$ cat src/rtl/ex_muldiv_pkg.sv
// Shared definitions for the EX-stage multiply/divide unit: op encodings,
// FSM state encoding and counter sizing.
package ex_muldiv_pkg;

  localparam int MD_WIDTH_DEF = 32;

  typedef enum logic [2:0] {
    MD_MULT  = 3'd0,
    MD_MULTU = 3'd1,
    MD_DIV   = 3'd2,
    MD_DIVU  = 3'd3,
    MD_MADD  = 3'd4,
    MD_MADDU = 3'd5,
    MD_MSUB  = 3'd6,
    MD_MSUBU = 3'd7
  } md_op_e;

  typedef enum logic [1:0] {
    ST_IDLE = 2'd0,
    ST_CALC = 2'd1,
    ST_FIX  = 2'd2,
    ST_DONE = 2'd3
  } md_state_e;

  // Iteration counter width; floor of 1 keeps tiny widths from collapsing to 0 bits.
  function automatic int md_cnt_bits(input int width);
    return (width > 2) ? $clog2(width) : 1;
  endfunction

  localparam int MD_CNT_W = md_cnt_bits(MD_WIDTH_DEF);

  function automatic logic md_is_div(input logic [2:0] op);
    return (op == MD_DIV) || (op == MD_DIVU);
  endfunction

  // Even encodings (MULT, DIV, MADD, MSUB) are the signed variants.
  function automatic logic md_is_signed(input logic [2:0] op);
    return ~op[0];
  endfunction

endpackage

$ cat src/rtl/ex_div_step.sv
// One restoring-division step: shift in the next dividend bit, subtract the
// divisor when it fits, and report the resulting quotient bit.
module ex_div_step
  #(parameter int WIDTH = 32)
  (
    input  logic [WIDTH-1:0] rem,
    input  logic [WIDTH-1:0] divisor,
    input  logic             dbit,
    output logic [WIDTH-1:0] rem_next,
    output logic             qbit
  );

  logic [WIDTH:0] partial;

  assign partial = {rem, dbit};
  assign qbit    = (partial >= {1'b0, divisor});

  // rem < divisor on entry, so partial - divisor always fits in WIDTH bits.
  assign rem_next = qbit ? (partial[WIDTH-1:0] - divisor) : partial[WIDTH-1:0];

endmodule

$ cat src/rtl/ex_muldiv.sv
// Iterative multiply/divide unit for EX with HI/LO result and done pulse.
// Accumulating ops (MADD/MSUB family) exist only when EX_MULDIV_ACC_EN is defined.
module ex_muldiv
  import ex_muldiv_pkg::*;
  #(parameter int WIDTH = 32)
  (
    input  logic             clk,
    input  logic             rst,
    input  logic             start,
    input  logic [2:0]       op,
    input  logic [WIDTH-1:0] opa,
    input  logic [WIDTH-1:0] opb,
    input  logic [WIDTH-1:0] acc_hi,
    input  logic [WIDTH-1:0] acc_lo,
    input  logic             annul,
    output logic             busy,
    output logic             done,
    output logic [WIDTH-1:0] hi_out,
    output logic [WIDTH-1:0] lo_out,
    output logic             div_by_zero,
    output logic [1:0]       state_dbg
  );

  localparam int              CNT_W    = md_cnt_bits(WIDTH);
  localparam logic [CNT_W-1:0] CNT_LAST = CNT_W'(WIDTH - 1);

  md_state_e          state;
  logic [CNT_W-1:0]   cnt;
  logic [2:0]         op_q;
  // Multiply: {partial high, multiplier shifting out}. Divide: {remainder, dividend/quotient}.
  logic [2*WIDTH-1:0] prod;
  logic [WIDTH-1:0]   opnd;
  logic               res_neg;
  logic               rem_neg;
  logic               dz;

  logic               op_legal;
  logic               op_div;
  logic               op_signed;
  logic [WIDTH-1:0]   a_mag;
  logic [WIDTH-1:0]   b_mag;

  logic [WIDTH-1:0]   mul_add;
  logic [WIDTH:0]     mul_sum;
  logic [2*WIDTH-1:0] mul_next;
  logic [WIDTH-1:0]   step_rem;
  logic               step_q;
  logic [2*WIDTH-1:0] div_next;

  logic [2*WIDTH-1:0] mul_res;
  logic [WIDTH-1:0]   quo_fix;
  logic [WIDTH-1:0]   rem_fix;
  logic [2*WIDTH-1:0] fix_res;

`ifdef EX_MULDIV_ACC_EN
  logic [2*WIDTH-1:0] acc_q;
  assign op_legal = 1'b1;
`else
  logic acc_unused;
  assign acc_unused = ^{acc_hi, acc_lo};
  assign op_legal   = ~op[2];
`endif

  assign op_div    = md_is_div(op);
  assign op_signed = md_is_signed(op);
  assign a_mag     = (op_signed && opa[WIDTH-1]) ? -opa : opa;
  assign b_mag     = (op_signed && opb[WIDTH-1]) ? -opb : opb;
  assign state_dbg = state;

  // Shift-add multiply step: conditionally add multiplicand, then shift right.
  assign mul_add  = prod[0] ? opnd : '0;
  assign mul_sum  = {1'b0, prod[2*WIDTH-1:WIDTH]} + {1'b0, mul_add};
  assign mul_next = {mul_sum, prod[WIDTH-1:1]};

  ex_div_step #(.WIDTH(WIDTH)) u_div_step (
    .rem      (prod[2*WIDTH-1:WIDTH]),
    .divisor  (opnd),
    .dbit     (prod[WIDTH-1]),
    .rem_next (step_rem),
    .qbit     (step_q)
  );

  assign div_next = {step_rem, prod[WIDTH-2:0], step_q};

  always_comb begin
    mul_res = res_neg ? -prod : prod;
    quo_fix = res_neg ? -prod[WIDTH-1:0] : prod[WIDTH-1:0];
    rem_fix = rem_neg ? -prod[2*WIDTH-1:WIDTH] : prod[2*WIDTH-1:WIDTH];
    fix_res = mul_res;
    if (dz) begin
      fix_res = prod;
    end else if (md_is_div(op_q)) begin
      fix_res = {rem_fix, quo_fix};
`ifdef EX_MULDIV_ACC_EN
    end else if (op_q[2]) begin
      fix_res = op_q[1] ? (acc_q - mul_res) : (acc_q + mul_res);
`endif
    end
  end

  always_ff @(posedge clk or negedge rst) begin
    if (!rst) begin
      state       <= ST_IDLE;
      cnt         <= '0;
      op_q        <= '0;
      prod        <= '0;
      opnd        <= '0;
      res_neg     <= 1'b0;
      rem_neg     <= 1'b0;
      dz          <= 1'b0;
      busy        <= 1'b0;
      done        <= 1'b0;
      div_by_zero <= 1'b0;
      hi_out      <= '0;
      lo_out      <= '0;
`ifdef EX_MULDIV_ACC_EN
      acc_q       <= '0;
`endif
    end else if (annul) begin
      state       <= ST_IDLE;
      cnt         <= '0;
      busy        <= 1'b0;
      done        <= 1'b0;
      div_by_zero <= 1'b0;
    end else begin
      case (state)
        ST_IDLE: begin
          done        <= 1'b0;
          div_by_zero <= 1'b0;
          if (start && op_legal) begin
            op_q    <= op;
            cnt     <= '0;
            busy    <= 1'b1;
            res_neg <= op_signed & (opa[WIDTH-1] ^ opb[WIDTH-1]);
            rem_neg <= op_signed & opa[WIDTH-1];
`ifdef EX_MULDIV_ACC_EN
            acc_q   <= {acc_hi, acc_lo};
`endif
            if (op_div) begin
              opnd <= b_mag;
              if (opb == '0) begin
                // Divide by zero skips iteration; FIX passes prod through as {opa, ones}.
                dz    <= 1'b1;
                prod  <= {opa, {WIDTH{1'b1}}};
                state <= ST_FIX;
              end else begin
                dz    <= 1'b0;
                prod  <= {{WIDTH{1'b0}}, a_mag};
                state <= ST_CALC;
              end
            end else begin
              dz    <= 1'b0;
              opnd  <= a_mag;
              prod  <= {{WIDTH{1'b0}}, b_mag};
              state <= ST_CALC;
            end
          end
        end
        ST_CALC: begin
          prod <= md_is_div(op_q) ? div_next : mul_next;
          if (cnt == CNT_LAST) begin
            cnt   <= '0;
            state <= ST_FIX;
          end else begin
            cnt <= cnt + CNT_W'(1);
          end
        end
        ST_FIX: begin
          hi_out      <= fix_res[2*WIDTH-1:WIDTH];
          lo_out      <= fix_res[WIDTH-1:0];
          div_by_zero <= dz;
          done        <= 1'b1;
          busy        <= 1'b0;
          state       <= ST_DONE;
        end
        ST_DONE: begin
          done        <= 1'b0;
          div_by_zero <= 1'b0;
          state       <= ST_IDLE;
        end
        default: state <= ST_IDLE;
      endcase
    end
  end

endmodule

$ cat config.mk
export PLATFORM = ihp-sg13g2
export DESIGN_NAME = ex_muldiv
export DESIGN_NICKNAME = d
export VERILOG_FILES = /design/src/rtl/ex_muldiv_pkg.sv /design/src/rtl/ex_div_step.sv /design/src/rtl/ex_muldiv.sv
export SDC_FILE = /design/constraint.sdc
export NUM_CORES = 1
export LEC_CHECK = 0
export ABC_AREA = 1
export BUFFER_PORTS_ARGS = -buffer_cell sg13g2_buf_2
export CAP_MARGIN = 20
export CELL_PAD_IN_SITES_DETAIL_PLACEMENT = 1
export CELL_PAD_IN_SITES_GLOBAL_PLACEMENT = 2
export CORE_MARGIN = 20
export CORE_UTILIZATION = 37
export DETAILED_ROUTE_END_ITERATION = 10
export GPL_ROUTABILITY_DRIVEN = 0
export HOLD_SLACK_MARGIN = 0.02
export PLACE_DENSITY_LB_ADDON = 0.1
export SLEW_MARGIN = 20
export SYNTH_ARGS = -nofsm -noshare
export SYNTH_HDL_FRONTEND = slang
export SYNTH_SLANG_ARGS = --single-unit
$ cat constraint.sdc
create_clock -name clk -period 4.4 [get_ports clk]
set_input_delay 0.88 -clock clk [delete_from_list [all_inputs] [get_ports clk]]
set_output_delay 0.88 -clock clk [all_outputs]
set_load 0.03 [all_outputs]
==> metrics, run 1 <==
Synth warnings=1; top cells by area, synth=dfrbpq_1 32%, a21oi_1 11%, nand2_1 8.2%; Max Cap Viol=0; Via-to-Cell Ratio=approximately 6.3; cell row count=70; number of synthesized register bits=between 150 and 200; max-fanout violation count=1; P per Cell Area=around 370 nW/um^2; period utilisation layout=between 90% and 100%; grt total ovfl=0; HPWL Detailed=about 64 mm; total core area=between 70000 and 80000 um^2; Worst Hold Class=reg2reg; initial DRC count=680; Max-slew headroom=73.0%; Final Setup Violations=0; post-layout min period=about 4.1 ns; count leader, synth=a21oi_1; Reg clk slew, reported paths=~0.030 ns; XOR/XNOR share of the synthesized area=under 10%; DRC=0; Avg Cell Area, Syn=12.4 um^2; maximum root-to-sink buffer count=3; Switching Share=between 40% and 50%; Crit-path slowest cell=nand3b_1; Post-Syn Nets=between 2k and 2.5k; clk_skew=roughly 0.0083 ns; Initial Util=between 30% and 40%; CTS buffer count=between 40 and 50; sequential power share=33.0%; total length of routed wires=76.4 mm; Compound-Gate Fraction of Synth Area=slightly above 20%; Clock Sinks=roughly 180; predominant post-synthesis flop cell=dfrbpq_1; first-pass GRT wire length=about 120 mm; simple-gate area share of the yosys netlist=27.4%; drt wl/cell=between 30 and 40 um; PortBufs=139; vias in the first global route=16.1k; Clock power frac=15.4%; CTS tree=built; Mapped Area=27000 um^2; worst slack, placed=-0.107 ns; # diodes=0; cell taking the most area after synthesis=dfrbpq_1; fillers=around 5.4k; crit-path max FO=8; Critical Path RT=approximately 4.7 ns; failing checks=max-fanout violations; largest family of logic cells by synthesized area=simple AND/OR/NAND/NOR gates; final setup TNS=0 ns; Cell variety after synth=37; Seq/Total Area, Yosys=a little under a third; Post-Syn Instances=around 2.2k; Final nets=2541; Tapcells=0; PnR worst setup slack=about 0.30 ns; Pre-antenna DRT Iters=4; DRT antenna net count=0; Slew @ Worst Pin=0.676 ns; CP Launch Type=input port; CP peak stage delay=~0.19 ns; antenna violations before repair=0; RSZ-0062 raised after global routing=no; Internal=about 6.2 mW; Die Height=roughly 310 um; Die W=just over 300 um; Ports=around 200; CP endpoint kind=flip-flop; Clock Tree Root=buf_8; Area Growth Syn to Fin=8.64%; largest net degree at the start of global routing=17; Total Routing Usage GR=about a tenth; CP most frequent cell=nor2_2; die area=a little under 100000 um^2; maximum vdd drop=around 7.5 mV; status=complete, but fails checks; mux cell area share after synthesis=0%; Comb power frac=between 50% and 60%; Slew Viols, Final=0; H-Tree Level Count=5; Commonest cells post-synth=329 x a21oi_1, 306 x nand2_1, 239 x nor2_1; Psw=about 4.7 mW; share of cells above drive strength 1=approximately an eighth; routed via count=15.1k; Setup CP Type=in2reg; Hold WS=between 0.2 and 0.3 ns; Achievable Freq=approximately 0.24 GHz; Worst EP arrival=~4.4 ns; clock network latency to the later pin of the worst-skew pair=roughly 0.4 ns; share of Yosys cell area claimed by the top area cell type=31.8%; Final Hold Viols=0; Leakage=approximately 2500 nW
-- metal layers --
layer	vias to the layer above	part of all wire, %	wire, um	track usage (%)
Metal5	-	0	0	0
Metal4	2	2.4	1840	0.185
Metal3	224	45	34600	16.9
Metal2	7169	52	39900	24.6
Metal1	7753	-	-	-
-- final timing paths --
path                            startpoint         end  slack, ns  cells past startpoint
min in group asynchronous              rst  hi_out[27]       0.78                      1
worst min-delay path               op_q[2]     op_q[2]       0.28                      2
worst max-delay path                opb[2]    prod[39]       0.30                     37
max in group asynchronous              rst     prod[9]       2.58                      5
worst min register to register     op_q[2]     op_q[2]       0.28                      2
worst max register to register     prod[0]  hi_out[27]       0.53                     38
-- power groups by stage --
stage          Clock, mW  Combinational [mW]  Sequential [mW]
2_1_floorplan          0                4.19             3.66
3_3_place_gp           0                5.56             3.63
3_5_place_dp           0                5.66             3.65
4_1_cts             1.70                5.69             3.63
5_1_grt             1.77                6.36             3.70
6_report            1.69                5.67             3.63
-- cells by family (layout without fill, tap and decap cells) --
| group | count (synthesis) | after routing |
|---|---|---|
| simple gates | 890 | 890 |
| xor+xnor | 148 | 148 |
| flops | 175 | 175 |
| buf+inv | 370 | 612 |
| compound gates | 594 | 594 |
-- critical path, delay by kind of cell --
family	cells	cell delay (ns)
buf+inv	9	0.60
compound gates	2	0.18
simple gates	26	2.71
-- layout make-up --
class	count	area, um^2	area share [%]
Inverter	225	1370	4.69
Clock buffer	49	1500	5.13
Sequential cell	175	8570	29.3
Timing Repair Buffer	323	2620	8.95
Multi-Input combinational cell	1632	15100	51.7
Clock inverter	15	81.6	0.279
-- repair_timing --
item / in CTS / in global routing
hold buffers: 0 / 0
resized for setup: 0 / 3
setup buffers: 0 / 1
endpoints found under the setup margin: 0 / 25
-- cells in the final DEF (no fill, tap or decap), types with 35 or more instances in the layout --
master    netlist  routed
o21ai_1       175     175
buf_2          13     145
nor3_1         44      43
nand2b_1       41      41
dfrbpq_1      175     174
xnor2_1       115     115
nand3_1        96      96
nor2b_1        37      37
nor2_1        239     239
a21oi_1       329     329
nor2_2         35      35
buf_1          87     177
inv_1         192     207
nand2_1       306     306
a22oi_1        76      76
-- per-stage QoR --
step                      instances  area (um^2)  utilization [%]  power [mW]
after floorplan                2177        27000                -        7.85
after global placement         2354        27700             38.8        9.19
after detailed placement       2354        27700             38.8        9.31
after CTS                      2418        29300             41.0        11.0
after global routing           2419        29300             41.1        11.8
final                          2419        29300             41.1        11.0
-- sequential cells by signal, summed over array words and instances, names as in the netlist, 2 cells and up --
| name | cells |
|---|---|
| lo_out | 32 |
| prod | 64 |
| state_dbg | 2 |
| cnt | 5 |
| op_q | 2 |
| opnd | 32 |
| hi_out | 32 |
No activity file was read; power rests on OpenSTA's default activity.
==> run 2, diff against run 1 <==
--- a/config.mk
+++ b/config.mk
@@ -16,7 +16,9 @@
 export GPL_ROUTABILITY_DRIVEN = 0
 export HOLD_SLACK_MARGIN = 0.02
 export PLACE_DENSITY_LB_ADDON = 0.1
+export SKIP_CTS_REPAIR_TIMING = 1
 export SLEW_MARGIN = 20
 export SYNTH_ARGS = -nofsm -noshare
 export SYNTH_HDL_FRONTEND = slang
+export SYNTH_HIERARCHICAL = 1
 export SYNTH_SLANG_ARGS = --single-unit
==> metrics, run 2 <==
Clock Tree Root=buf_8; sequential cell area=between 8000 and 9000 um^2; clock network latency to the later pin of the worst-skew pair=0.40 ns; Post-Syn Nets=~2.4k; Synth warnings=4; period utilisation layout=between 80% and 90%; CP most frequent cell=nor2_2; most common cell after layout, fill and taps aside=nand2_1; H-Tree Level Count=5; DRC=0; Total Routing Usage GR=9.95%; drt wl/cell=approximately 30 um; Setup CP Type=reg2reg; HPWL Detailed=approximately 63 mm; max-fanout violation count=1; Area after DPL=between 20000 and 30000 um^2; Internal=6.36 mW; Power, Total=11.2 mW; largest net degree at the start of global routing=17; Slew Viols, Final=0; Tapcells=0; CP Launch Type=flip-flop; Cell variety after synth=35; Final Setup Violations=0; initial DRC count=around 600; count leader, synth=nand2_1; Achievable Freq=around 0.26 GHz; Final Cell Area=29800 um^2; Die Height=312 um; Max Cap Viol=0; final setup TNS=0 ns; Avg Cell Area, Syn=approximately 12 um^2; sequential power share=between 30% and 40%; Critical Path RT=about 4.7 ns; routed via count=~15k; first-pass GRT wire length=roughly 110 mm; number of flip-flops in the largest register=64; vias in the first global route=around 16k; CP endpoint kind=flip-flop; Ports=between 200 and 250; fillers=5587; Reg clk slew, reported paths=around 0.030 ns; Mapped Area=27400 um^2; Max-slew headroom=~83%; Slew @ Worst Pin=approximately 0.43 ns; maximum vdd drop=roughly 11 mV; Post-Syn Instances=2233; Final nets=approximately 2.6k; P per Cell Area=375 nW/um^2; Psw=slightly below 5 mW; number of synthesized register bits=around 180; CP peak stage delay=between 0.3 and 0.4 ns; footprint of the multi-input gates=about 16000 um^2; grt total ovfl=0; clk_skew=around 0.011 ns; Clock Sinks=approximately 180; Initial Util=between 30% and 40%; Top reg by flops=prod; CTS tree=built; Leakage=between 2000 and 3000 nW; Crit-path slowest cell=dfrbpq_1; final std cells w/o fill=roughly 2.5k; cell row count=71; Clock power frac=14.8%; Worst EP arrival=about 4.2 ns; share of cells above drive strength 1=~14%; Comb power frac=about 53%; total core area=72900 um^2; crit-path max FO=8; Via-to-Cell Ratio=between 6 and 7; total length of routed wires=between 70 and 80 mm; maximum root-to-sink buffer count=3; Seq/Total Area, Yosys=31.3%; top cells by area, synth=dfrbpq_1 31%, nand2_1 10%, o21ai_1 9.1%; Post-Place Cells=about 2.4k; predominant post-synthesis flop cell=dfrbpq_1; most frequent cells in the layout=376 x nand2_1, 274 x o21ai_1, 245 x inv_1; PortBufs=around 140; Commonest cells post-synth=376 x nand2_1, 274 x o21ai_1, 230 x inv_1; DRT antenna net count=0; # diodes=0; Worst Hold Class=reg2reg; RSZ-0062 raised after global routing=no; cell taking the most area after synthesis=dfrbpq_1; CTS buffer count=49; Die W=about 310 um; antenna violations before repair=0; Switching Share=a little over two fifths; share of Yosys cell area claimed by the top area cell type=roughly 31%; Final Hold Viols=0; Pre-antenna DRT Iters=7; Area Growth Syn to Fin=8.81%; die area=97400 um^2; post-layout min period=just under 4 ns; failing checks=max-fanout violations; status=complete, but fails checks
run 2: cell types whose count changed after synthesis, moves of 10 or more:
cell      before  now
nor2_1       239  201
inv_1        192  230
o21ai_1      175  274
a22oi_1       76   66
nand2_1      306  376
nand2_2       33   71
a21oi_1      329  197
xnor2_1      115  133
nand3_1       96   80
inv_4         11    1
nand3b_1      18    4
run 2: worst paths after layout:
kind                       slack, ns         end  cells after the start  startpoint
setup reg to reg                0.49  hi_out[30]                     34     prod[0]
max in group asynchronous       2.45     opnd[6]                      6         rst
hold reg to reg                 0.29  hi_out[27]                      2  hi_out[27]
hold / removal                  0.29  hi_out[27]                      2  hi_out[27]
min in group asynchronous       0.72  lo_out[29]                      1         rst
setup / recovery                0.49  hi_out[30]                     34     prod[0]
run 2: layout make-up:
class,count,area share [%]
Clock inverter,15,0.274
Inverter,253,4.87
Clock buffer,49,5.05
Timing Repair Buffer,318,8.68
Multi-Input combinational cell,1665,52.4
Sequential cell,175,28.8
run 2: cell families (layout without fill, tap and decap cells):
logic type | Yosys count | in the layout | synth area share, %
AND/OR/NAND/NOR | 932 | 932 | 28.4
flip-flops | 175 | 175 | 31.3
buffers and inverters | 393 | 635 | 11.7
XOR/XNOR | 172 | 172 | 9.12
multiplexers | 2 | 2 | 0.133
AO/OA/AOI/OAI | 559 | 559 | 19.3
run 2: per-layer routing:
layer   vias to the layer above  global-route usage, %  wire (um)
Metal4                        0                 0.0741       1340
Metal5                        -                      0          0
Metal3                      179                   17.4      35900
Metal1                     7824                      -          -
Metal2                     7035                   22.8      37300
run 2: power groups by stage:
| stage | Combinational [mW] | Clock, mW | Sequential (mW) |
|---|---|---|---|
| 5_1_grt | 6.58 | 1.75 | 3.74 |
| 3_5_place_dp | 5.86 | 0 | 3.69 |
| 3_3_place_gp | 5.76 | 0 | 3.67 |
| 2_1_floorplan | 4.32 | 0 | 3.68 |
| 6_report | 5.87 | 1.66 | 3.66 |
| 4_1_cts | 5.91 | 1.68 | 3.67 |
run 2: stage by stage:
| step | setup slack [ns] | utilization [%] | hold slack (ns) |
|---|---|---|---|
| after detailed placement | 0.155 | 38.7 | 0.280 |
| after global routing | 0.0166 | 40.9 | 0.300 |
| final | 0.491 | 40.9 | 0.285 |
| after floorplan | 0.807 | - | 0.262 |
| after global placement | 0.219 | 38.7 | 0.270 |
| after CTS | 0.456 | 40.9 | 0.289 |
run 2: worst max-delay path: cells and delay by family, from the launching register on:
family / cells / cell delay [ns]
buffers and inverters: 4 / 0.18
flip-flops: 1 / 0.39
XOR/XNOR: 1 / 0.12
AND/OR/NAND/NOR: 24 / 2.49
AO/OA/AOI/OAI: 5 / 0.60
==> run 3, diff against run 2 <==
--- a/config.mk
+++ b/config.mk
@@ -6,13 +6,14 @@
 export NUM_CORES = 1
 export LEC_CHECK = 0
 export ABC_AREA = 1
-export BUFFER_PORTS_ARGS = -buffer_cell sg13g2_buf_2
 export CAP_MARGIN = 20
 export CELL_PAD_IN_SITES_DETAIL_PLACEMENT = 1
 export CELL_PAD_IN_SITES_GLOBAL_PLACEMENT = 2
-export CORE_MARGIN = 20
-export CORE_UTILIZATION = 37
+export CORE_MARGIN = 22
+export CORE_UTILIZATION = 40
+export CTS_BUF_LIST = sg13g2_buf_8
 export DETAILED_ROUTE_END_ITERATION = 10
+export DONT_BUFFER_PORTS = 1
 export GPL_ROUTABILITY_DRIVEN = 0
 export HOLD_SLACK_MARGIN = 0.02
 export PLACE_DENSITY_LB_ADDON = 0.1
==> metrics, run 3 (synthesized netlist as in run 2, its figures left out) <==
Final Cell Area=approximately 28000 um^2; CP endpoint kind=flip-flop; Achievable Freq=roughly 0.26 GHz; drt wl/cell=between 30 and 40 um; Total Routing Usage GR=between 10% and 20%; Max-slew headroom=a little over four fifths; Critical Path RT=around 4.6 ns; maximum vdd drop=about 8.3 mV; die area=93400 um^2; number of flip-flops in the largest register=64; Die W=~310 um; PortBufs=0; Final Hold Viols=0; Pre-antenna DRT Iters=5; # diodes=0; Clock Tree Root=buf_8; Slew @ Worst Pin=0.401 ns; Via-to-Cell Ratio=around 6.2; Metal4 Resource Use GR=less than 1%; max-fanout violation count=1; Final Setup Violations=0; routed via count=around 14k; failing checks=max-fanout violations; final setup TNS=0 ns; DRC=0; Crit-path slowest cell=nor3_1; Max Cap Viol=0; Die Height=306 um; most frequent cells in the layout=376 x nand2_1, 274 x o21ai_1, 245 x inv_1; post-layout min period=3.89 ns; largest net degree at the start of global routing=176; Metal3 GRT Util=approximately 17%; share of cells above drive strength 1=under 10%; period utilisation layout=~88%; Reg clk slew, reported paths=0.03 ns; Area Growth Syn to Fin=2.24%; fillers=5138; final std cells w/o fill=2308; Area after DPL=26700 um^2; gr busiest metal=Metal2; Final nets=~2.4k; Slew Viols, Final=0; RSZ-0062 raised after global routing=no; most common cell after layout, fill and taps aside=nand2_1; CTS tree=built; clock network latency to the later pin of the worst-skew pair=about 0.32 ns; clk_skew=about 0.0081 ns; Tapcells=0; status=complete, but fails checks; maximum root-to-sink buffer count=3; Clock Sinks=roughly 180; vias in the first global route=around 15k; cell row count=just under 70; CP most frequent cell=nor2_2; CP Launch Type=input port; HPWL Detailed=between 50 and 60 mm; CTS buffer count=just under 50; Worst EP arrival=slightly above 4 ns; total core area=68100 um^2; initial DRC count=~610; Post-Place Cells=approximately 2.2k; Top reg by flops=prod; antenna violations before repair=0; Leakage=2400 nW; CP peak stage delay=~0.17 ns; crit-path max FO=3; grt total ovfl=0; Initial Util=between 40% and 50%; Metal2 Use GR=23.5%; first-pass GRT wire length=between 100 and 150 mm; DRT antenna net count=0; H-Tree Level Count=5; Worst Hold Class=reg2reg; Setup CP Type=in2reg; P per Cell Area=378 nW/um^2; Ports=approximately 200; total length of routed wires=between 70 and 80 mm; Crit path max-delay family=simple AND/OR/NAND/NOR gates; CP bufs+invs=9
[run 3: cell count changes in the layout (fill, tap and decap cells not counted)]
cell      before  now
buf_2        144    7
buf_8         34   50
buf_1        173  143
nor3_1        46   45
buf_16        16    0
dfrbpq_2       0    1
dfrbpq_1     175  174
nor3_2         8    9
[run 3: worst register-to-register path: cells and delay by family, from the launching register on]
family | cells | stage delay (ns)
flops | 1 | 0.31
simple gates | 34 | 3.07
buf+inv | 1 | 0.17
compound gates | 2 | 0.16
[run 3: power by group]
| group | internal [mW] | switching, mW | total, mW |
|---|---|---|---|
| registers | 3.17 | 0.771 | 3.94 |
| clock network | 0.827 | 0.534 | 1.36 |
| logic | 1.95 | 3.34 | 5.29 |
| total | 5.94 | 4.64 | 10.6 |
[run 3: layer usage]
metal | wire, um | share of wire, %
Metal2 | 36400 | 50
Metal5 | 0 | 0
Metal4 | 1580 | 2.2
Metal3 | 34800 | 48
[run 3: final cells by class]
type | instances | area [um^2] | share of cell area [%]
Multi-Input combinational cell | 1665 | 15600 | 55.8
Sequential cell | 175 | 8570 | 30.6
Inverter | 253 | 1450 | 5.18
Clock buffer | 49 | 1160 | 4.13
Timing Repair Buffer | 151 | 1120 | 4.02
Clock inverter | 15 | 81.6 | 0.292
[run 3: worst paths after layout]
path | from | end | slack (ns) | depth (start not counted)
setup reg to reg | prod[0] | prod[62] | 0.56 | 37
hold / removal | cnt[4] | cnt[4] | 0.29 | 2
min in group asynchronous | rst | cnt[2] | 0.68 | 0
hold reg to reg | cnt[4] | cnt[4] | 0.29 | 2
max in group asynchronous | rst | opnd[6] | 3.58 | 0
setup / recovery | opa[1] | prod[31] | 0.51 | 36
[run 3: metrics by stage]
stage | power, mW | hold slack (ns) | utilization [%] | worst slack (ns)
after floorplan | 8.00 | 0.262 | - | 0.807
after global placement | 9.14 | 0.272 | 39.3 | 0.263
after detailed placement | 9.25 | 0.277 | 39.3 | 0.130
after CTS | 10.7 | 0.286 | 41.1 | 0.425
after global routing | 11.5 | 0.304 | 41.1 | 0.0970
final | 10.6 | 0.287 | 41.1 | 0.513
